Note: the PDK is modified. The flow below ran on IHP SG13G2 with a modified .lib file, in which the cells' delays, pin capacitances and power were randomly rescaled. The results are therefore not those of the original IHP SG13G2. The other PDK files (.lef, .gds, wire RC) are unchanged.

==> config.mk <==
export PLATFORM = ihp-sg13g2
export DESIGN_NAME = xor_unit_bist
export DESIGN_NICKNAME = d
export VERILOG_FILES = /design/src/rtl/xor_unit_bist.sv
export SDC_FILE = /design/constraint.sdc
export NUM_CORES = 1
export LEC_CHECK = 0
export BUFFER_PORTS_ARGS = -buffer_cell sg13g2_buf_4
export CAP_MARGIN = 20
export CORE_UTILIZATION = 30
export CTS_BUF_LIST = sg13g2_buf_2
export DETAILED_ROUTE_END_ITERATION = 8
export LIB_FILES = /design/modified/sg13g2_stdcell_typ_1p20V_25C.lib
export PLACE_DENSITY_LB_ADDON = 0.25
export SYNTH_ARGS = -nofsm -noshare
export SYNTH_HDL_FRONTEND = slang
export SYNTH_SLANG_ARGS = --single-unit
==> constraint.sdc <==
create_clock -name clk -period 2.5 [get_ports clk]
set_clock_uncertainty 0.15 [all_clocks]
set_input_delay 0 -clock clk [delete_from_list [all_inputs] [get_ports clk]]
set_output_delay 0 -clock clk [all_outputs]
set_load 0.05 [all_outputs]
==> src/rtl/xor_unit_bist.sv <==
// Purpose: built-in self-test for the ALU XOR unit; drives corner + LFSR vectors, checks C against A^B.
// Latency: done rises NUM_VECTORS+LAT+1 cycles after start is accepted.
// Backpressure: none; start is only sampled in IDLE/DONE and ignored while busy.
module xor_unit_bist #(
    parameter int          WIDTH       = 32,
    parameter int          NUM_VECTORS = 256,
    parameter int          LAT         = 0,
    parameter int          CNT_W       = 16,
    parameter logic [31:0] SEED_A      = 32'hACE11234,
    parameter logic [31:0] SEED_B      = 32'h5EED0001
) (
    input  logic             clk,
    input  logic             rst_n,
    input  logic             start,
    output logic [WIDTH-1:0] a_out,
    output logic [WIDTH-1:0] b_out,
    input  logic [WIDTH-1:0] c_in,
    output logic             busy,
    output logic             done,
    output logic             pass,
    output logic [CNT_W-1:0] vec_idx,
    output logic [CNT_W-1:0] err_count,
    output logic [CNT_W-1:0] first_err_idx
);

    localparam logic [31:0]      POLY       = 32'h80200003;
    localparam logic [31:0]      PAT_A      = 32'hAAAAAAAA;
    localparam logic [31:0]      PAT_B      = 32'h55555555;
    localparam logic [31:0]      SEED_A_NZ  = (SEED_A == 32'd0) ? 32'd1 : SEED_A;
    localparam logic [31:0]      SEED_B_NZ  = (SEED_B == 32'd0) ? 32'd1 : SEED_B;
    localparam logic [CNT_W-1:0] LAST_IDX   = CNT_W'(NUM_VECTORS - 1);
    localparam logic [1:0]       DRAIN_LAST = 2'(LAT);

    typedef enum logic [1:0] {S_IDLE, S_DRIVE, S_DRAIN, S_DONE} state_t;

    state_t           state, state_nxt;
    logic [1:0]       drain_cnt;
    logic [31:0]      lfsr_a, lfsr_b;
    logic             accept;
    logic             drive_vld;
    logic [WIDTH-1:0] exp_now;
    logic [WIDTH-1:0] exp_d;
    logic [CNT_W-1:0] idx_d;
    logic             vld_d;
    logic             cmp_vld, cmp_miss;
    logic [CNT_W-1:0] cmp_idx;
    logic [CNT_W-1:0] err_nxt, first_nxt;

    function automatic logic [31:0] lfsr_step(input logic [31:0] x);
        return x[0] ? ((x >> 1) ^ POLY) : (x >> 1);
    endfunction

    assign accept    = start && ((state == S_IDLE) || (state == S_DONE));
    assign drive_vld = (state == S_DRIVE);
    assign busy      = (state == S_DRIVE) || (state == S_DRAIN);
    assign done      = (state == S_DONE);
    assign exp_now   = a_out ^ b_out;

    always_comb begin
        state_nxt = state;
        case (state)
            S_IDLE, S_DONE: if (start) state_nxt = S_DRIVE;
            S_DRIVE:        if (vec_idx == LAST_IDX) state_nxt = S_DRAIN;
            // DRAIN covers the LAT-deep pipe plus the registered compare stage
            S_DRAIN:        if (drain_cnt == DRAIN_LAST) state_nxt = S_DONE;
            default:        state_nxt = S_IDLE;
        endcase
    end

    always_ff @(posedge clk or negedge rst_n) begin
        if (!rst_n) begin
            state     <= S_IDLE;
            drain_cnt <= 2'd0;
        end else begin
            state     <= state_nxt;
            drain_cnt <= (state == S_DRAIN) ? drain_cnt + 2'd1 : 2'd0;
        end
    end

    // Vector k is loaded while vec_idx still holds k-1.
    always_ff @(posedge clk or negedge rst_n) begin
        if (!rst_n) begin
            a_out   <= '0;
            b_out   <= '0;
            vec_idx <= '0;
            lfsr_a  <= SEED_A_NZ;
            lfsr_b  <= SEED_B_NZ;
        end else if (accept) begin
            a_out   <= '0;
            b_out   <= '0;
            vec_idx <= '0;
            lfsr_a  <= SEED_A_NZ;
            lfsr_b  <= SEED_B_NZ;
        end else if (state == S_DRIVE) begin
            if (vec_idx == LAST_IDX) begin
                a_out <= '0;
                b_out <= '0;
            end else begin
                vec_idx <= vec_idx + CNT_W'(1);
                if (vec_idx == CNT_W'(0)) begin
                    a_out <= '1;
                    b_out <= '0;
                end else if (vec_idx == CNT_W'(1)) begin
                    a_out <= '1;
                    b_out <= '1;
                end else if (vec_idx == CNT_W'(2)) begin
                    a_out <= PAT_A[WIDTH-1:0];
                    b_out <= PAT_B[WIDTH-1:0];
                end else begin
                    a_out  <= lfsr_a[WIDTH-1:0];
                    b_out  <= lfsr_b[WIDTH-1:0];
                    lfsr_a <= lfsr_step(lfsr_a);
                    lfsr_b <= lfsr_step(lfsr_b);
                end
            end
        end
    end

    generate
        if (LAT > 0) begin : g_pipe
            logic [WIDTH-1:0] pipe_exp [LAT];
            logic [CNT_W-1:0] pipe_idx [LAT];
            logic             pipe_vld [LAT];

            always_ff @(posedge clk or negedge rst_n) begin
                if (!rst_n) begin
                    for (int i = 0; i < LAT; i++) begin
                        pipe_exp[i] <= '0;
                        pipe_idx[i] <= '0;
                        pipe_vld[i] <= 1'b0;
                    end
                end else begin
                    pipe_exp[0] <= exp_now;
                    pipe_idx[0] <= vec_idx;
                    pipe_vld[0] <= drive_vld;
                    for (int i = 1; i < LAT; i++) begin
                        pipe_exp[i] <= pipe_exp[i-1];
                        pipe_idx[i] <= pipe_idx[i-1];
                        pipe_vld[i] <= pipe_vld[i-1];
                    end
                end
            end

            assign exp_d = pipe_exp[LAT-1];
            assign idx_d = pipe_idx[LAT-1];
            assign vld_d = pipe_vld[LAT-1];
        end else begin : g_nopipe
            assign exp_d = exp_now;
            assign idx_d = vec_idx;
            assign vld_d = drive_vld;
        end
    endgenerate

    always_ff @(posedge clk or negedge rst_n) begin
        if (!rst_n) begin
            cmp_vld  <= 1'b0;
            cmp_miss <= 1'b0;
            cmp_idx  <= '0;
        end else begin
            cmp_vld  <= vld_d;
            cmp_miss <= (c_in != exp_d);
            cmp_idx  <= idx_d;
        end
    end

    always_comb begin
        err_nxt   = err_count;
        first_nxt = first_err_idx;
        if (cmp_vld && cmp_miss) begin
            if (err_count != '1) err_nxt = err_count + CNT_W'(1);
            if (first_err_idx == '1) first_nxt = cmp_idx;
        end
    end

    // pass is evaluated on err_nxt so the final compare is included when done rises.
    always_ff @(posedge clk or negedge rst_n) begin
        if (!rst_n) begin
            err_count     <= '0;
            first_err_idx <= '1;
            pass          <= 1'b0;
        end else if (accept) begin
            err_count     <= '0;
            first_err_idx <= '1;
            pass          <= 1'b0;
        end else begin
            err_count     <= err_nxt;
            first_err_idx <= first_nxt;
            if ((state == S_DRAIN) && (state_nxt == S_DONE)) pass <= (err_nxt == '0);
        end
    end

endmodule

==> ihp-sg13g2_excerpts/config.mk <==
# From ihp-sg13g2/config.mk (excerpt)
# The design's config.mk overrides what is set with ?=.
export DONT_USE_CELLS += \
sg13g2_lgcp_1 \
sg13g2_sighold \
sg13g2_slgcp_1 \
sg13g2_dfrbp_2
export IO_PLACER_V ?= Metal2
export IO_PLACER_H ?= Metal3
export MIN_ROUTING_LAYER    ?= Metal2
export MAX_ROUTING_LAYER    ?= Metal5
==> ihp-sg13g2_excerpts/tech.lef <==
# From ihp-sg13g2/lef/sg13g2_tech.lef (excerpt)
LAYER Metal1
  TYPE ROUTING ;
  DIRECTION HORIZONTAL ;
  PITCH 0.42 ;
  WIDTH 0.16 ;
END Metal1
LAYER Metal2
  TYPE ROUTING ;
  DIRECTION VERTICAL ;
  PITCH 0.48 ;
  WIDTH 0.20 ;
END Metal2
LAYER Metal3
  TYPE ROUTING ;
  DIRECTION HORIZONTAL ;
  PITCH 0.42 ;
  WIDTH 0.20 ;
END Metal3
LAYER Metal4
  TYPE ROUTING ;
  DIRECTION VERTICAL ;
  PITCH 0.48 ;
  WIDTH 0.20 ;
END Metal4
LAYER Metal5
  TYPE ROUTING ;
  DIRECTION HORIZONTAL ;
  PITCH 0.42 ;
  WIDTH 0.20 ;
END Metal5
# From ihp-sg13g2/lef/sg13g2_stdcell.lef (excerpt)
SITE CoreSite
  CLASS CORE ;
  SIZE 0.48 BY 3.78 ;
END CoreSite
==> ihp-sg13g2_excerpts/setRC.tcl <==
# From ihp-sg13g2/setRC.tcl (excerpt)
# Resistance in kohm and capacitance in pF, per um of wire. Final timing uses extracted values instead.
set_layer_rc -layer Metal2 -resistance 2.53519E-03 -capacitance 1.69121E-04
set_layer_rc -layer Metal3 -resistance 1.54329E-03 -capacitance 1.82832E-04
set_layer_rc -layer Metal4 -resistance 6.31424E-04 -capacitance 1.66454E-04
set_layer_rc -layer Metal5 -resistance 6.84051E-04 -capacitance 8.57431E-05
set_wire_rc -signal -resistance 2.07259E-03 -capacitance 1.73072E-04
set_wire_rc -clock -resistance 2.48603E-03 -capacitance 1.44812E-04
==> ihp-sg13g2_excerpts/modified/cells.lib <==
/* Modified .lib (not the original IHP SG13G2 values) */
/* Excerpt of the modified library that the flow read. It holds, for a selection of cell families,
   the type with the most instances after synthesis (run 1). It also covers part of the worst setup
   path after synthesis (run 1). Some of that path's arcs have their delay table, with only the
   index points near the path's slews and loads. Of an arc's conditions, only those that set its
   delay on the path are kept. Further tables are examples, with their first few index points only.
   Other cells, attributes and tables are omitted. */
/* /design/modified/sg13g2_stdcell_typ_1p20V_25C.lib (modified) */
library (sg13g2_stdcell_typ_1p20V_25C) {
  delay_model : table_lookup;
  capacitive_load_unit (1,pf);
  leakage_power_unit : "1pW";
  time_unit : "1ns";
  voltage_unit : "1V";
  input_threshold_pct_fall : 50;
  input_threshold_pct_rise : 50;
  nom_voltage : 1.2;
  output_threshold_pct_fall : 50;
  output_threshold_pct_rise : 50;
  slew_lower_threshold_pct_fall : 20;
  slew_lower_threshold_pct_rise : 20;
  slew_upper_threshold_pct_fall : 80;
  slew_upper_threshold_pct_rise : 80;
  power_lut_template (POWER_7x7ds1) {
    variable_1 : input_transition_time;
    variable_2 : total_output_net_capacitance;
  }
  lu_table_template (TIMING_DELAY_7x7ds1) {
    variable_1 : input_net_transition;
    variable_2 : total_output_net_capacitance;
  }
  power_lut_template (passive_POWER_7x1ds1) {
    variable_1 : input_transition_time;
  }
  cell (sg13g2_a21oi_1) {
    area : 9.072;
    cell_leakage_power : 56.0937;
    pin (Y) {
      direction : "output";
      function : "!((A1*A2)+B1)";
    }
    pin (A1) {
      direction : "input";
      capacitance : 0.00313448;
    }
    pin (A2) {
      direction : "input";
      capacitance : 0.00317147;
    }
    pin (B1) {
      direction : "input";
      capacitance : 0.00299342;
    }
  }
  cell (sg13g2_a221oi_1) {
    area : 14.5152;
    pin (Y) {
      direction : "output";
      function : "!((A1*A2)+(B1*B2)+C1)";
      timing () {
        related_pin : "A2";
        timing_sense : negative_unate;
        timing_type : combinational;
        when : "(A1 * !B1 * !B2 * !C1)";
        cell_fall (TIMING_DELAY_7x7ds1) {
          index_1 ("0.0186, 0.0966");
          index_2 ("0.001, 0.0234");
          values ( \
            "0.0800438, 0.225207", \
            "0.12817, 0.279358" \
          );
        }
      }
    }
    pin (A1) {
      direction : "input";
      capacitance : 0.00308521;
    }
    pin (A2) {
      direction : "input";
      capacitance : 0.00312257;
    }
    pin (B1) {
      direction : "input";
      capacitance : 0.00304151;
    }
    pin (B2) {
      direction : "input";
      capacitance : 0.00314141;
    }
    pin (C1) {
      direction : "input";
      capacitance : 0.00297014;
    }
  }
  cell (sg13g2_and2_1) {
    area : 9.072;
    cell_leakage_power : 72.9333;
    pin (X) {
      direction : "output";
      function : "(A*B)";
    }
    pin (A) {
      direction : "input";
      capacitance : 0.00279682;
    }
    pin (B) {
      direction : "input";
      capacitance : 0.00278973;
    }
  }
  cell (sg13g2_and4_1) {
    area : 14.5152;
    pin (X) {
      direction : "output";
      function : "(A*B*C*D)";
      timing () {
        related_pin : "D";
        timing_sense : positive_unate;
        timing_type : combinational;
        cell_rise (TIMING_DELAY_7x7ds1) {
          index_1 ("0.0186, 0.0966");
          index_2 ("0.001, 0.0234");
          values ( \
            "0.178776, 0.284819", \
            "0.214552, 0.321085" \
          );
        }
      }
    }
    pin (A) {
      direction : "input";
      capacitance : 0.00260675;
    }
    pin (B) {
      direction : "input";
      capacitance : 0.00274537;
    }
    pin (C) {
      direction : "input";
      capacitance : 0.00274031;
    }
    pin (D) {
      direction : "input";
      capacitance : 0.00274907;
    }
  }
  cell (sg13g2_buf_1) {
    area : 7.2576;
    cell_leakage_power : 100.388;
    pin (X) {
      direction : "output";
      function : "A";
    }
    pin (A) {
      direction : "input";
      capacitance : 0.0027387;
    }
  }
  cell (sg13g2_buf_2) {
    area : 9.072;
    pin (X) {
      direction : "output";
      function : "A";
      timing () {
        related_pin : "A";
        timing_sense : positive_unate;
        timing_type : combinational;
        cell_rise (TIMING_DELAY_7x7ds1) {
          index_1 ("0.0186, 0.0966");
          index_2 ("0.001, 0.0468");
          values ( \
            "0.0560683, 0.126202", \
            "0.0935084, 0.164723" \
          );
        }
      }
    }
    pin (A) {
      direction : "input";
      capacitance : 0.0031693;
    }
  }
  cell (sg13g2_dfrbpq_1) {
    area : 48.9888;
    cell_leakage_power : 331.835;
    pin (Q) {
      direction : "output";
      function : "IQ";
      timing () {
        related_pin : "CLK";
        timing_sense : non_unate;
        timing_type : rising_edge;
        cell_rise (TIMING_DELAY_7x7ds1) {
          index_1 ("0.0186, 0.0966");
          index_2 ("0.039, 0.0648");
          values ( \
            "0.246331, 0.31317", \
            "0.281915, 0.348421" \
          );
        }
      }
    }
    pin (CLK) {
      direction : "input";
      capacitance : 0.00293586;
      internal_power () {
        rise_power (passive_POWER_7x1ds1) {
          index_1 ("0.0186, 0.0966");
          values ( \
            "0.0145818, 0.0140719" \
          );
        }
      }
    }
    pin (D) {
      direction : "input";
      capacitance : 0.0015048;
    }
    pin (RESET_B) {
      direction : "input";
      capacitance : 0.00539186;
    }
    ff (IQ,IQN) {
      clear : "RESET_B'";
      clocked_on : "CLK";
      next_state : "D";
    }
  }
  cell (sg13g2_inv_1) {
    area : 5.4432;
    cell_leakage_power : 58.593;
    pin (Y) {
      direction : "output";
      function : "!(A)";
      timing () {
        related_pin : "A";
        timing_sense : negative_unate;
        timing_type : combinational;
        cell_rise (TIMING_DELAY_7x7ds1) {
          index_1 ("0.0186, 0.0966, 0.174");
          index_2 ("0.001, 0.0234");
          values ( \
            "0.0242663, 0.100178", \
            "0.0470034, 0.150307", \
            "0.058362, 0.190015" \
          );
        }
      }
    }
    pin (A) {
      direction : "input";
      capacitance : 0.0030395;
    }
  }
  cell (sg13g2_mux2_1) {
    area : 18.144;
    cell_leakage_power : 115.779;
    pin (X) {
      direction : "output";
      function : "(!S*A0)+(S*A1)";
      timing () {
        related_pin : "A0";
        timing_sense : positive_unate;
        timing_type : combinational;
        cell_rise (TIMING_DELAY_7x7ds1) {
          index_1 ("0.0186, 0.0966");
          index_2 ("0.001, 0.0234");
          values ( \
            "0.104202, 0.197346", \
            "0.151042, 0.244625" \
          );
        }
      }
    }
    pin (A0) {
      direction : "input";
      capacitance : 0.00269713;
    }
    pin (A1) {
      direction : "input";
      capacitance : 0.00279807;
    }
    pin (S) {
      direction : "input";
      capacitance : 0.0048988;
    }
  }
  cell (sg13g2_nand2_1) {
    area : 7.2576;
    cell_leakage_power : 43.8726;
    pin (Y) {
      direction : "output";
      function : "!(A*B)";
      internal_power () {
        related_pin : "B";
        rise_power (POWER_7x7ds1) {
          index_1 ("0.0186, 0.0966, 0.174");
          index_2 ("0.001, 0.0234, 0.039");
          values ( \
            "0.00326086, 0.00350749, 0.00346623", \
            "0.00300584, 0.00327993, 0.00328862", \
            "0.00320032, 0.00317684, 0.00323887" \
          );
        }
      }
    }
    pin (A) {
      direction : "input";
      capacitance : 0.00265506;
    }
    pin (B) {
      direction : "input";
      capacitance : 0.00273987;
    }
  }
  cell (sg13g2_nand3b_1) {
    area : 12.7008;
    pin (Y) {
      direction : "output";
      function : "!(!A_N*B*C)";
      timing () {
        related_pin : "A_N";
        timing_sense : positive_unate;
        timing_type : combinational;
        cell_fall (TIMING_DELAY_7x7ds1) {
          index_1 ("0.0186, 0.0966");
          index_2 ("0.001, 0.0234, 0.039");
          values ( \
            "0.114984, 0.323226, 0.464141", \
            "0.162641, 0.370912, 0.51223" \
          );
        }
      }
    }
    pin (A_N) {
      direction : "input";
      capacitance : 0.00204476;
    }
    pin (B) {
      direction : "input";
      capacitance : 0.00273524;
    }
    pin (C) {
      direction : "input";
      capacitance : 0.00275065;
    }
  }
  cell (sg13g2_nor2_1) {
    area : 7.2576;
    cell_leakage_power : 45.6079;
    pin (Y) {
      direction : "output";
      function : "!(A+B)";
      timing () {
        related_pin : "A";
        timing_sense : negative_unate;
        timing_type : combinational;
        cell_rise (TIMING_DELAY_7x7ds1) {
          index_1 ("0.0186, 0.0966");
          index_2 ("0.001, 0.0234, 0.039");
          values ( \
            "0.0444648, 0.183292, 0.278458", \
            "0.0695472, 0.216282, 0.311768" \
          );
        }
      }
    }
    pin (A) {
      direction : "input";
      capacitance : 0.00367922;
    }
    pin (B) {
      direction : "input";
      capacitance : 0.00353206;
    }
  }
  cell (sg13g2_o21ai_1) {
    area : 9.072;
    cell_leakage_power : 86.1152;
    pin (Y) {
      direction : "output";
      function : "!((A1+A2)*B1)";
      timing () {
        related_pin : "B1";
        timing_sense : negative_unate;
        timing_type : combinational;
        when : "(!A1 * A2)";
        cell_rise (TIMING_DELAY_7x7ds1) {
          index_1 ("0.0186, 0.0966");
          index_2 ("0.001, 0.0234");
          values ( \
            "0.0330262, 0.130867", \
            "0.0629899, 0.185543" \
          );
        }
      }
      internal_power () {
        related_pin : "B1";
        rise_power (POWER_7x7ds1) {
          index_1 ("0.0186, 0.0966, 0.174");
          index_2 ("0.001, 0.0234");
          values ( \
            "0.00284813, 0.00371182", \
            "0.0025902, 0.00331488", \
            "0.00283957, 0.00307161" \
          );
        }
      }
    }
    pin (A1) {
      direction : "input";
      capacitance : 0.00300068;
    }
    pin (A2) {
      direction : "input";
      capacitance : 0.00297313;
    }
    pin (B1) {
      direction : "input";
      capacitance : 0.00285657;
    }
  }
  cell (sg13g2_or2_1) {
    area : 9.072;
    cell_leakage_power : 102.257;
    pin (X) {
      direction : "output";
      function : "(A+B)";
      timing () {
        related_pin : "A";
        timing_sense : positive_unate;
        timing_type : combinational;
        cell_rise (TIMING_DELAY_7x7ds1) {
          index_1 ("0.0186, 0.0966");
          index_2 ("0.001, 0.0234, 0.039");
          values ( \
            "0.0636944, 0.138245, 0.187325", \
            "0.105689, 0.180832, 0.229971" \
          );
        }
      }
    }
    pin (A) {
      direction : "input";
      capacitance : 0.00246875;
    }
    pin (B) {
      direction : "input";
      capacitance : 0.00229712;
    }
  }
  cell (sg13g2_xor2_1) {
    area : 14.5152;
    cell_leakage_power : 177.424;
    pin (X) {
      direction : "output";
      function : "(A^B)";
      timing () {
        related_pin : "A";
        timing_sense : non_unate;
        timing_type : combinational;
        cell_rise (TIMING_DELAY_7x7ds1) {
          index_1 ("0.0186, 0.0966");
          index_2 ("0.001, 0.0234, 0.039");
          values ( \
            "0.0540281, 0.175414, 0.25855", \
            "0.0803524, 0.205866, 0.289273" \
          );
        }
      }
    }
    pin (A) {
      direction : "input";
      capacitance : 0.00654961;
    }
    pin (B) {
      direction : "input";
      capacitance : 0.0058546;
    }
  }
}
# results with the modified .lib
Use of the excerpt's cells after synthesis (run 1)

Instances and area:

| cell             | number | area (sq um) |
|---|---|---|
| dfrbpq_1         | 199    | 9748.8 |
| o21ai_1          | 131    | 1188.4 |
| nand2_1          | 124    | 899.9 |
| nor2_1           | 63     | 457.2 |
| xor2_1           | 43     | 624.2 |
| a21oi_1          | 39     | 353.8 |
| nand3b_1         | 36     | 457.2 |
| buf_1            | 30     | 217.7 |
| inv_1            | 21     | 114.3 |
| buf_2            | 15     | 136.1 |
| and2_1           | 11     | 99.8 |
| and4_1           | 9      | 130.6 |
| or2_1            | 3      | 27.2 |
| mux2_1           | 1      | 18.1 |
| a221oi_1         | 1      | 14.5 |
| other types (19) | 189    | 2278.9 |
| total            | 915    | 16766.9 |

Cell delays on the worst setup path before layout (run 1)

No wires, ideal clock.

Path kind: flip-flop to flip-flop
Clock arrival at the launching flip-flop: 0.0000 ns

Arc by arc:

| cell     | pins     | transitions  | slew at the input (ns) | fanout | output load (pF) | cell delay (ns) | output arrival (ns) |
|---|---|---|---|---|---|---|---|
| dfrbpq_1 | CLK to Q | rise to rise | 0.0000                 | 3      | 0.0620           | 0.2976          | 0.2976 |
| buf_8    | A to X   | rise to rise | 0.2399                 | 8      | 0.0309           | 0.1459          | 0.4435 |
| and4_1   | D to X   | rise to rise | 0.0388                 | 1      | 0.0032           | 0.1986          | 0.6420 |
| buf_2    | A to X   | rise to rise | 0.0582                 | 6      | 0.0172           | 0.1000          | 0.7420 |
| and2_1   | A to X   | rise to rise | 0.0477                 | 1      | 0.0047           | 0.1147          | 0.8567 |
| buf_4    | A to X   | rise to rise | 0.0435                 | 8      | 0.0230           | 0.1022          | 0.9590 |
| a221oi_1 | A2 to Y  | rise to fall | 0.0409                 | 1      | 0.0027           | 0.1050          | 1.0640 |
| buf_1    | A to X   | fall to fall | 0.0969                 | 2      | 0.0074           | 0.1018          | 1.1657 |
| buf_4    | A to X   | fall to fall | 0.0352                 | 10     | 0.0320           | 0.0920          | 1.2577 |
| buf_4    | A to X   | fall to fall | 0.0394                 | 10     | 0.0202           | 0.0858          | 1.3434 |
| nand3b_1 | A_N to Y | fall to fall | 0.0310                 | 1      | 0.0028           | 0.1391          | 1.4825 |
| o21ai_1  | B1 to Y  | fall to rise | 0.0877                 | 1      | 0.0015           | 0.0622          | 1.5447 |

Arrival: 1.5447 ns
Data required time: 2.2249 ns
Slack: 0.6801 ns

# results with the modified .lib
==> results by group, run 1 <==
Drt
  – WL/cell: around 33 um
  – Via count: 7271
  – DRT iter0 DRCs: 323
  – Final ANT Viol Nets: 0
  – Drc violations: 0
  – DRT Wirelength: 39040 um
  – DRT Pass-1 Iters: 4
  – Vias per Instance: between 6 and 7

Global route
  – Vias in the first global route: ~7700
  – Largest net degree at the start of global routing: 17
  – First-pass GRT wire length: 57860 um
  – Metal3 Resource Use GR: 11.62%
  – Busiest layer in global routing: Metal2
  – Initial antenna violation count: 1
  – GR Layer Usage Metal2: 16.62%
  – Global route total overflow: 0
  – GRT Metal4 Usage: 0%
  – Total track usage: 6.949%

Die
  – Chip Height: 271.4 um
  – Starting Density: 30.36%
  – Die W: 271.4 um
  – Io pins: 150
  – Die area: about 74000 sq um
  – Well Taps: 0
  – Row cnt: 62
  – Core Region: roughly 55000 sq um

CTS
  – Num CTS Buffers: 49
  – Clk root buf: buf_2
  – Clock slew at reported path FFs: 0.08 ns
  – CTS Sinks: between 150 and 200
  – Clk buf depth: 3
  – Resized cells post-CTS: 0
  – Hold_buf cts: 9
  – Setup Buffers After CTS: 0
  – Clock Latency Late Sink: between 0.4 and 0.5 ns
  – CTS tree: built
  – H-tree Lvls: 5

Logic synthesis
  – FF+latch count, synth: 199
  – Post-synth cell types: 34
  – Ys flop type: dfrbpq_1
  – Synth Area per Inst: 18.32 sq um
  – Synthesized net count: between 900 and 1000
  – Sequential-to-total area share from yosys stat: 58.14%
  – Syn Inst Count: approximately 920
  – Yosys warning total: 1
  – Post-Syn Area: around 17000 sq um

Timing
  – Hold Violations, Final: 0
  – Sum Neg Setup Slack: 0 ns
  – Fin Hold WS: 0.08324 ns
  – RSZ-0062 raised after global routing: no
  – Tightest Pin Transition: 0.8876 ns
  – Max-fanout violation count: 1
  – Fmax: 438.4 MHz
  – Slew Limit Fails: 0
  – Slew headroom: 64.60%
  – Period Utilization, post-route: around nine tenths
  – # setup viols final: 0
  – Min cycle time layout: approximately 2.3 ns

Cells and area
  – Most frequent cells in the layout: dfrbpq_1 (199), buf_4 (150), o21ai_1 (131)
  – Area growth syn-to-layout: 18.90%
  – Most common cell after layout, fill and taps aside: dfrbpq_1
  – Inserted Diodes: 0
  – # nets final: 1223
  – Filler cells: 3520
  – Proportion of layout cells with a drive suffix above 1: 18.69%

Critical path
  – CP startpoint kind: flip-flop
  – Crit Path Category: reg2reg
  – Req. time, crit path: 2.69 ns
  – CP arrival: 2.47 ns
  – Worst-path maximum fanout: 3
  – Critical Path End Type: flip-flop

Placed design
  – Hpwl dp: about 30000 um
  – Port bufs: 149
  – Routability cong.: 0.5481

Status
  – Status: finished, violations left
  – Failing checks: fanout limit

Power and ir drop
  – Leakage Power: 1.547 uW
  – Max VDD drop: 3.560 mV
  – Pwr Density: 348.6 nW/um^2

Flow run
  – Max cap viols: 0

Worst hold path
  – Min-Delay Path Class: reg2reg
-- power by group --
part | switching [uW] | internal [uW] | total [uW]
Clock | 780 | 653 | 1430
Sequential | 0.00103 | 5370 | 5370
Combinational | 67.0 | 81.3 | 148
Total | 846 | 6100 | 6950
-- worst max-delay path: stages (launching register included) --
cell and delay [ns]:
dfrbpq_1 0.23, xor2_1 0.13, xnor2_1 0.19, nand4_1 0.22, dlygate4sd3_1 0.43, nor4_1 0.21, dlygate4sd3_1 0.47, nand2_1 0.13
-- Yosys cell counts (20+ instances only) --
library cell  count  area [sq um]
a21oi_1          39         353.8
buf_1            30         217.7
dfrbpq_1        199          9749
inv_1            21         114.3
nand2_1         124         899.9
nand2b_1         20         181.4
nand3b_1         36         457.2
nand4_1          24         261.3
nor2_1           63         457.2
nor2b_1          21         190.5
o21ai_1         131          1188
xnor2_1          40         580.6
xor2_1           43         624.2
-- logic make-up after synthesis --
family / Yosys count / share of synthesized area [%]
AO/OA/AOI/OAI: 183 / 10.19
flip-flops: 199 / 58.14
XOR/XNOR: 83 / 7.185
multiplexers: 1 / 0.1082
buffers and inverters: 84 / 4.686
AND/OR/NAND/NOR: 365 / 19.68
-- stage by stage --
step           instance area [sq um]  utilization, %  setup slack [ns]  power, uW  std cells
4_1_cts                        19920           36.07            0.1713       6973       1192
2_1_floorplan                  16770               -            0.6801       5497        915
3_5_place_dp                   19290           34.93            0.2950       5611       1127
3_3_place_gp                   19280           34.90            0.3381       5610       1125
6_report                       19940           36.09            0.2190       6950       1193
5_1_grt                        19940           36.09           0.03781       7102       1193
-- worst paths after layout --
kind	startpoint	to	slack, ns	cells after the start
max	b_out[2]$_DFFE_PN0P_	cmp_miss$_DFF_PN0_	0.22	7
min in group asynchronous	rst_n	state[1]$_DFF_PN0_	0.42	4
min	vec_idx[14]$_DFFE_PN0P_	cmp_idx[14]$_DFF_PN0_	0.08	0
max reg2reg	b_out[2]$_DFFE_PN0P_	cmp_miss$_DFF_PN0_	0.22	7
min reg2reg	vec_idx[14]$_DFFE_PN0P_	cmp_idx[14]$_DFF_PN0_	0.08	0
max in group asynchronous	rst_n	vec_idx[12]$_DFFE_PN0P_	1.01	7
-- state kept, by name, summed over array words and instances (netlist names), 2 cells and up --
register,count
cmp_idx,16
lfsr_a,32
drain_cnt,2
a_out,32
b_out,32
lfsr_b,32
first_err_idx,16
vec_idx,16
state,2
err_count,16
-- metal layers --
| layer | wire, um | vias to the layer above | part of all wire [%] |
|---|---|---|---|
| Metal2 | 20610 | 3417 | 53 |
| Metal4 | 444 | 2 | 1.1 |
| Metal5 | 14 | - | 0.036 |
| Metal1 | - | 3790 | - |
| Metal3 | 17970 | 62 | 46 |
-- area by class of cell --
class                   count  area (sq um)  share of cell area, %
clock inverters             7         38.10                 0.1911
inverters                  22         121.6                 0.6098
repair buffers            284          3351                  16.81
multi-input cells         632          6232                  31.26
flip-flops and latches    199          9749                  48.90
clock buffers              49         444.5                  2.230
Power figures use the tool's default switching activity.
==> run 2: changes to the inputs <==
clock period = 2.1 ns   (was 2.5 ns; I/O delays follow)
# results with the modified .lib
==> run 2 against run 1 <==
Against the previous run:
- the flow finishes with violations (hold timing, fanout limit)
- utilization up 0.38 points
- highest routed layer unchanged
- critical endpoint is now lfsr_b[29]$_DFFE_PN0P_
- global-route usage up 0.051 points
- power rose by 19%
- first-iteration DRC count fell by 8.0%
- critical path type unchanged
- sequential power up 19%
- sequential cell count unchanged
- maximum frequency grew 18%
==> results by group, run 2 (synthesized netlist as in run 1, its figures left out) <==
Cells and area
  – Area growth syn-to-layout: 20.17% (was 18.90%)
  – Inserted Diodes: 0 (unchanged)
  – Most common cell after layout, fill and taps aside: dfrbpq_1 (unchanged)
  – Most frequent cells in the layout: dfrbpq_1 (199), buf_4 (149), o21ai_1 (131) (was dfrbpq_1 (199), buf_4 (150), o21ai_1 (131))
  – Filler cells: 3550 (was 3520)
  – # nets final: 1240 (was 1223)
  – Proportion of layout cells with a drive suffix above 1: 19.67% (was 18.69%)
  – Final instance area: 20150 sq um (was 19940 sq um)

Placed design
  – Port bufs: 149 (unchanged)
  – DP Area: 19350 sq um (was 19290 sq um)
  – Hpwl dp: 31400 um (was 30900 um)
  – Routability cong.: 0.5551 (was 0.5481)

Worst hold path
  – Min-Delay Path Class: in2reg (was reg2reg)

Power and ir drop
  – Pwr Density: 410.9 nW/um^2 (was 348.6 nW/um^2)
  – Pint: 7283 uW (was 6102 uW)
  – Clk pwr share: 20.4% (was 20.6%)
  – NetSw: 994.9 uW (was 846.5 uW)
  – Leakage Power: 1.535 uW (was 1.547 uW)
  – Combinational cell fraction of total power: 2.4% (was 2.1%)
  – Max VDD drop: 4.566 mV (was 3.560 mV)
  – Sequential share of power: 77.2% (about the same)
  – Switch share: 12.02% (was 12.18%)

Global route
  – GR Layer Usage Metal2: 16.55% (was 16.62%)
  – GRT Metal4 Usage: 0% (unchanged)
  – Global route total overflow: 0 (unchanged)
  – Largest net degree at the start of global routing: 17 (unchanged)
  – Total track usage: 7.000% (was 6.949%)
  – First-pass GRT wire length: 58260 um (was 57860 um)
  – Busiest layer in global routing: Metal2 (unchanged)
  – Vias in the first global route: 7746 (was 7702)
  – Metal3 Resource Use GR: 11.86% (was 11.62%)
  – Initial antenna violation count: 1 (unchanged)

Timing
  – Fmax: 516.9 MHz (was 438.4 MHz)
  – Tightest Pin Transition: 0.4259 ns (was 0.8876 ns)
  – Slew headroom: 83.01% (was 64.60%)
  – Period Utilization, post-route: 92.13% (was 91.24%)
  – Min cycle time layout: 1.935 ns (was 2.281 ns)
  – # setup viols final: 0 (unchanged)
  – Sum Neg Setup Slack: 0 ns (unchanged)
  – Fin Hold WS: -0.002022 ns (was 0.08324 ns)
  – Slew Limit Fails: 0 (unchanged)
  – Hold Violations, Final: 1 (was 0)
  – Max-fanout violation count: 1 (unchanged)
  – RSZ-0062 raised after global routing: no (unchanged)

CTS
  – CTS tree: built (unchanged)
  – CTS Sinks: 199 (unchanged)
  – Num CTS Buffers: 49 (unchanged)
  – Clk buf depth: 3 (unchanged)
  – Clock slew at reported path FFs: 0.09 ns (was 0.08 ns)
  – H-tree Lvls: 5 (unchanged)
  – Clk root buf: buf_2 (unchanged)
  – Clock Latency Late Sink: 0.48 ns (was 0.46 ns)

Drt
  – Final ANT Viol Nets: 0 (unchanged)
  – DR WL Metal4: 372 um (was 444 um)
  – DRT iter0 DRCs: 297 (was 323)
  – Routed Metal3 length: 18540 um (was 17970 um)
  – Drc violations: 0 (unchanged)
  – DRT Wirelength: 39560 um (was 39040 um)
  – DRT Pass-1 Iters: 4 (unchanged)
  – Via count: 7318 (was 7271)
  – Vias per Instance: 6.048 (was 6.095)
  – Post-route Metal2 wirelength: 20620 um (was 20610 um)
  – WL/cell: 32.69 um (was 32.72 um)

Die
  – Io pins: 150 (unchanged)
  – Row cnt: 62 (unchanged)
  – Die area: 73660 sq um (unchanged)
  – Well Taps: 0 (unchanged)
  – Chip Height: 271.4 um (unchanged)
  – Starting Density: 30.36% (unchanged)
  – Core Region: 55230 sq um (unchanged)
  – Die W: 271.4 um (unchanged)

Status
  – Failing checks: hold timing, fanout limit (was fanout limit)
  – Status: finished, violations left (unchanged)

Critical path
  – Req. time, crit path: 2.30 ns (was 2.69 ns)
  – Critical Path End Type: flip-flop (unchanged)
  – CP startpoint kind: flip-flop (unchanged)
  – CP arrival: 2.13 ns (was 2.47 ns)
  – Worst-path maximum fanout: 7 (was 3)
  – Crit Path Category: reg2reg (unchanged)

Flow run
  – Max cap viols: 0 (unchanged)
-- run 2: cell types whose count changed in the layout (fill, tap and decap cells not counted) --
| cell | previous run | this run |
|---|---|---|
| buf_2 | 56 | 72 |
| dlygate4sd3_1 | 10 | 18 |
| buf_1 | 111 | 106 |
| buf_4 | 150 | 149 |
| buf_8 | 6 | 5 |
| nor4_1 | 10 | 9 |
| nor4_2 | 3 | 4 |
-- run 2: final timing paths --
check,start,slack [ns],end,cells after the start
setup / recovery,vec_idx[2]$_DFFE_PN0P_,0.17,lfsr_b[29]$_DFFE_PN0P_,8
setup reg to reg,vec_idx[2]$_DFFE_PN0P_,0.17,lfsr_b[29]$_DFFE_PN0P_,8
min in group asynchronous,rst_n,0.11,a_out[7]$_DFFE_PN0P_,3
hold reg to reg,vec_idx[1]$_DFFE_PN0P_,0.10,cmp_idx[1]$_DFF_PN0_,0
hold / removal,c_in[28],-0.002,cmp_miss$_DFF_PN0_,7
max in group asynchronous,rst_n,1.09,lfsr_b[3]$_DFFE_PN0P_,5
-- run 2: timing repair --
item,in CTS,in global routing
hold endpoints to repair,61,1
resized for setup,0,3
setup buffers,0,1
setup endpoints to repair,0,69
hold buffers,17,1
-- run 2: power by group through the flow --
stage	registers, uW	clock network [uW]	logic, uW
4_1_cts	6390	1710	197
5_1_grt	6380	1860	209
6_report	6390	1690	196
2_1_floorplan	6520	0	25.7
3_5_place_dp	6510	0	168
3_3_place_gp	6510	0	167
-- run 2: cell type report --
cell class              count  area, sq um  area share, %
clock buffers              49        444.5          2.206
clock inverters             7        38.10         0.1891
repair buffers            301         3553          17.63
inverters                  22        121.6         0.6033
flip-flops and latches    199         9749          48.38
multi-input cells         632         6243          30.99
-- run 2: worst max-delay path: stages, from the launching register on --
cell      delay (ns)
dfrbpq_1        0.25
and4_1          0.30
and2_1          0.22
a221oi_1        0.16
buf_2           0.16
buf_1           0.14
buf_1           0.15
nand3b_1        0.19
o21ai_1         0.09
-- run 2: stage by stage --
step	util [%]	setup slack (ns)	instances	hold WS, ns	total power [uW]
CTS	36.41	0.06188	1208	0.01501	8300
global placement	35.03	0.1533	1135	0.07104	6681
global route	36.48	0.01484	1210	0.004392	8448
floorplan	-	0.2801	915	-0.05978	6544
detailed placement	35.03	0.1403	1135	0.08001	6682
finish	36.48	0.1653	1210	-0.002022	8279
-- run 2: per-layer routing --
metal   up-vias  part of all wire [%]
Metal5        -                 0.091
Metal4        6                  0.94
Metal3       69                    47
Metal2     3431                    52
Metal1     3812                     -
==> run 3: changes to the inputs <==
CORE_MARGIN = 20   (was default)
CORE_UTILIZATION = 35   (was 30)
clock period = 1.7 ns   (was 2.1 ns; I/O delays follow)
# results with the modified .lib
==> run 3 against run 2 <==
Against the previous run:
- the flow finishes with violations (fanout limit, setup timing)
- sequential cell count stayed put
- first-iteration DRC count is 2.0% lower
- cell area is 9.8% higher
- non-clock buffer count is 101 higher
- die area is 9.0% lower
- power is 24% higher
- worst setup slack worse by 0.21 ns
- clock power is 25% higher
- sequential power is 24% higher
- critical path type unchanged
- largest cell class unchanged
- highest routed layer unchanged
==> results by group, run 3 (synthesized netlist as in run 1, its figures left out) <==
Drt
  – DRT iter0 DRCs: 291 (was 297)
  – Post-route Metal2 wirelength: 21710 um (was 20620 um)
  – Via count: 7739 (was 7318)
  – Final ANT Viol Nets: 0 (unchanged)
  – Routed Metal3 length: 19020 um (was 18540 um)
  – Highest routed layer: Metal5 (unchanged)
  – DRT Wirelength: 41200 um (was 39560 um)
  – Drc violations: 0 (unchanged)
  – WL/cell: 31.38 um (was 32.69 um)
  – DRT Pass-1 Iters: 5 (was 4)
  – DR WL Metal4: 450 um (was 372 um)
  – Vias per Instance: 5.894 (was 6.048)

Cells and area
  – Most common cell after layout, fill and taps aside: dfrbpq_1 (unchanged)
  – Final core utilization: 47.02% (was 36.48%)
  – Proportion of layout cells with a drive suffix above 1: 26.50% (was 19.67%)
  – Final instance area: 22130 sq um (was 20150 sq um)
  – Most frequent cells in the layout: dfrbpq_1 (191), buf_4 (156), buf_1 (133) (was dfrbpq_1 (199), buf_4 (149), o21ai_1 (131))
  – Area growth syn-to-layout: 31.97% (was 20.17%)
  – Inserted Diodes: 0 (unchanged)
  – Register area: 9763 sq um (was 9749 sq um)
  – Filler cells: 2763 (was 3550)
  – Fin cells: 1313 (was 1210)
  – # nets final: 1341 (was 1240)
  – Multi-input gate area: 6405 sq um (was 6243 sq um)

Timing
  – Fmax: 574.2 MHz (was 516.9 MHz)
  – Hold Violations, Final: 0 (was 1)
  – Period Utilization, post-route: 102.5% (was 92.13%)
  – Fin Hold WS: 0.01961 ns (was -0.002022 ns)
  – Slew headroom: 89.24% (was 83.01%)
  – RSZ-0062 raised after global routing: yes (was no)
  – Max-fanout violation count: 1 (unchanged)
  – # setup viols final: 32 (was 0)
  – Tightest Pin Transition: 0.2699 ns (was 0.4259 ns)
  – Min cycle time layout: 1.742 ns (was 1.935 ns)
  – Slew Limit Fails: 0 (unchanged)
  – PnR worst setup slack: -0.04169 ns (was 0.1653 ns)

Placed design
  – Hpwl dp: 32260 um (was 31400 um)
  – Port bufs: 149 (unchanged)
  – DP Area: 20260 sq um (was 19350 sq um)
  – Placed cell count: 1203 (was 1135)
  – Routability cong.: 0.5531 (was 0.5551)

Critical path
  – CP arrival: 1.93 ns (was 2.13 ns)
  – Reg-to-reg slack, setup: -0.04 ns (was 0.17 ns)
  – Critical Path End Type: flip-flop (unchanged)
  – Worst r2r path cells: 10 (was 8)
  – Worst r2r dst: lfsr_a[28]$_DFFE_PN0P_ (was lfsr_b[29]$_DFFE_PN0P_)
  – Reg2Reg Launch Point: vec_idx[15]$_DFFE_PN0P_ (was vec_idx[2]$_DFFE_PN0P_)
  – CP startpoint kind: flip-flop (unchanged)
  – Worst-path maximum fanout: 8 (was 7)
  – Crit Path Category: reg2reg (unchanged)
  – Req. time, crit path: 1.89 ns (was 2.30 ns)

Die
  – Die area: 67010 sq um (was 73660 sq um)
  – Row cnt: 57 (was 62)
  – Die W: 258.9 um (was 271.4 um)
  – Core Region: 47060 sq um (was 55230 sq um)
  – Starting Density: 35.63% (was 30.36%)
  – Chip Height: 258.9 um (was 271.4 um)
  – Well Taps: 0 (unchanged)
  – Io pins: 150 (unchanged)

Status
  – Failing checks: fanout limit, setup timing (was hold timing, fanout limit)
  – Status: finished, violations left (unchanged)

Worst hold path
  – Min-Delay Path Class: in2reg (unchanged)
  – Critical hold path startpoint: c_in[6] (was c_in[28])
  – Hold Path End: cmp_miss$_DFF_PN0_ (unchanged)
  – WHS Path Cells: 8 (was 7)

Global route
  – Vias in the first global route: 8231 (was 7746)
  – Global route total overflow: 0 (unchanged)
  – First-pass GRT wire length: 60860 um (was 58260 um)
  – Largest net degree at the start of global routing: 17 (unchanged)
  – Initial antenna violation count: 1 (unchanged)
  – Total track usage: 8.049% (was 7.000%)

Power and ir drop
  – Clk pwr share: 20.6% (was 20.4%)
  – Switch share: 12.11% (was 12.02%)
  – Sequential share of power: 76.8% (was 77.2%)
  – Combinational cell fraction of total power: 2.6% (was 2.4%)
  – Final Total Pwr: 10280 uW (was 8279 uW)
  – Max VDD drop: 7.116 mV (was 4.566 mV)
  – Pint: 9035 uW (was 7283 uW)
  – Leakage Power: 1.164 uW (was 1.535 uW)
  – Pwr Density: 464.6 nW/um^2 (was 410.9 nW/um^2)
  – NetSw: 1245 uW (was 994.9 uW)

CTS
  – Clock Latency Late Sink: 0.47 ns (was 0.48 ns)
  – Clk root buf: buf_2 (unchanged)
  – CTS tree: built (unchanged)
  – Clk buf depth: 3 (unchanged)
  – CTS Sinks: 199 (unchanged)
  – Num CTS Buffers: 49 (unchanged)
  – H-tree Lvls: 5 (unchanged)
  – Clock slew at reported path FFs: 0.08 ns (was 0.09 ns)

Flow run
  – Max cap viols: 0 (unchanged)
run 3: cell type report:
class / instances / area share (%)
inverters: 22 / 0.5658
clock buffers: 50 / 2.050
flip-flops and latches: 199 / 44.12
repair buffers: 402 / 24.12
clock inverters: 8 / 0.1968
multi-input cells: 632 / 28.95
run 3: metal layers:
layer,vias to the layer above,track usage (%)
Metal1,4043,-
Metal2,3597,19.17
Metal3,97,13.57
Metal4,2,0
Metal5,-,0
run 3: repair_timing:
item	4_1_cts	5_1_grt
resized for setup	14	89
setup buffers	7	22
hold buffers	18	7
pin swaps	19	53
setup endpoints to repair	50	158
endpoints found under the hold margin	81	1
run 3: how the worst max path moves through the flow:
stage                             end  slack [ns]                     from  cells past startpoint
2_1_floorplan  lfsr_a[13]$_DFFE_PN0P_       -0.02   vec_idx[0]$_DFFE_PN0P_                     11
6_report       lfsr_a[28]$_DFFE_PN0P_       -0.04  vec_idx[15]$_DFFE_PN0P_                     10
3_5_place_dp   lfsr_a[28]$_DFFE_PN0P_       -0.21  vec_idx[14]$_DFFE_PN0P_                      9
5_1_grt         a_out[14]$_DFFE_PN0P_       -0.14  vec_idx[15]$_DFFE_PN0P_                     11
3_3_place_gp   lfsr_b[11]$_DFFE_PN0P_       -0.04   vec_idx[2]$_DFFE_PN0P_                     11
4_1_cts        lfsr_b[21]$_DFFE_PN1P_       -0.06  vec_idx[12]$_DFFE_PN0P_                      9
run 3: per-stage QoR:
step / setup slack (ns) / setup TNS, ns
2_1_floorplan: -0.01569 / -0.4281
3_3_place_gp: -0.03940 / -0.1284
3_5_place_dp: -0.2124 / -1.562
4_1_cts: -0.05849 / -1.451
5_1_grt: -0.1396 / -7.845
6_report: -0.04169 / -0.3965
run 3: power groups by stage:
| stage | Sequential [uW] | Combinational [uW] | Clock, uW |
|---|---|---|---|
| 6_report | 7900 | 262 | 2120 |
| 5_1_grt | 7880 | 279 | 2330 |
| 4_1_cts | 7890 | 249 | 2130 |
| 3_5_place_dp | 8050 | 206 | 0 |
| 3_3_place_gp | 8050 | 205 | 0 |
| 2_1_floorplan | 8050 | 31.7 | 0 |
run 3: worst max-delay path: stages, from the launching register on:
cell,delay [ns]
dfrbpq_2,0.19
nor4_2,0.19
buf_1,0.11
and4_1,0.21
a221oi_1,0.12
buf_2,0.14
buf_8,0.10
buf_8,0.08
buf_16,0.07
nand3b_1,0.17
o21ai_1,0.09
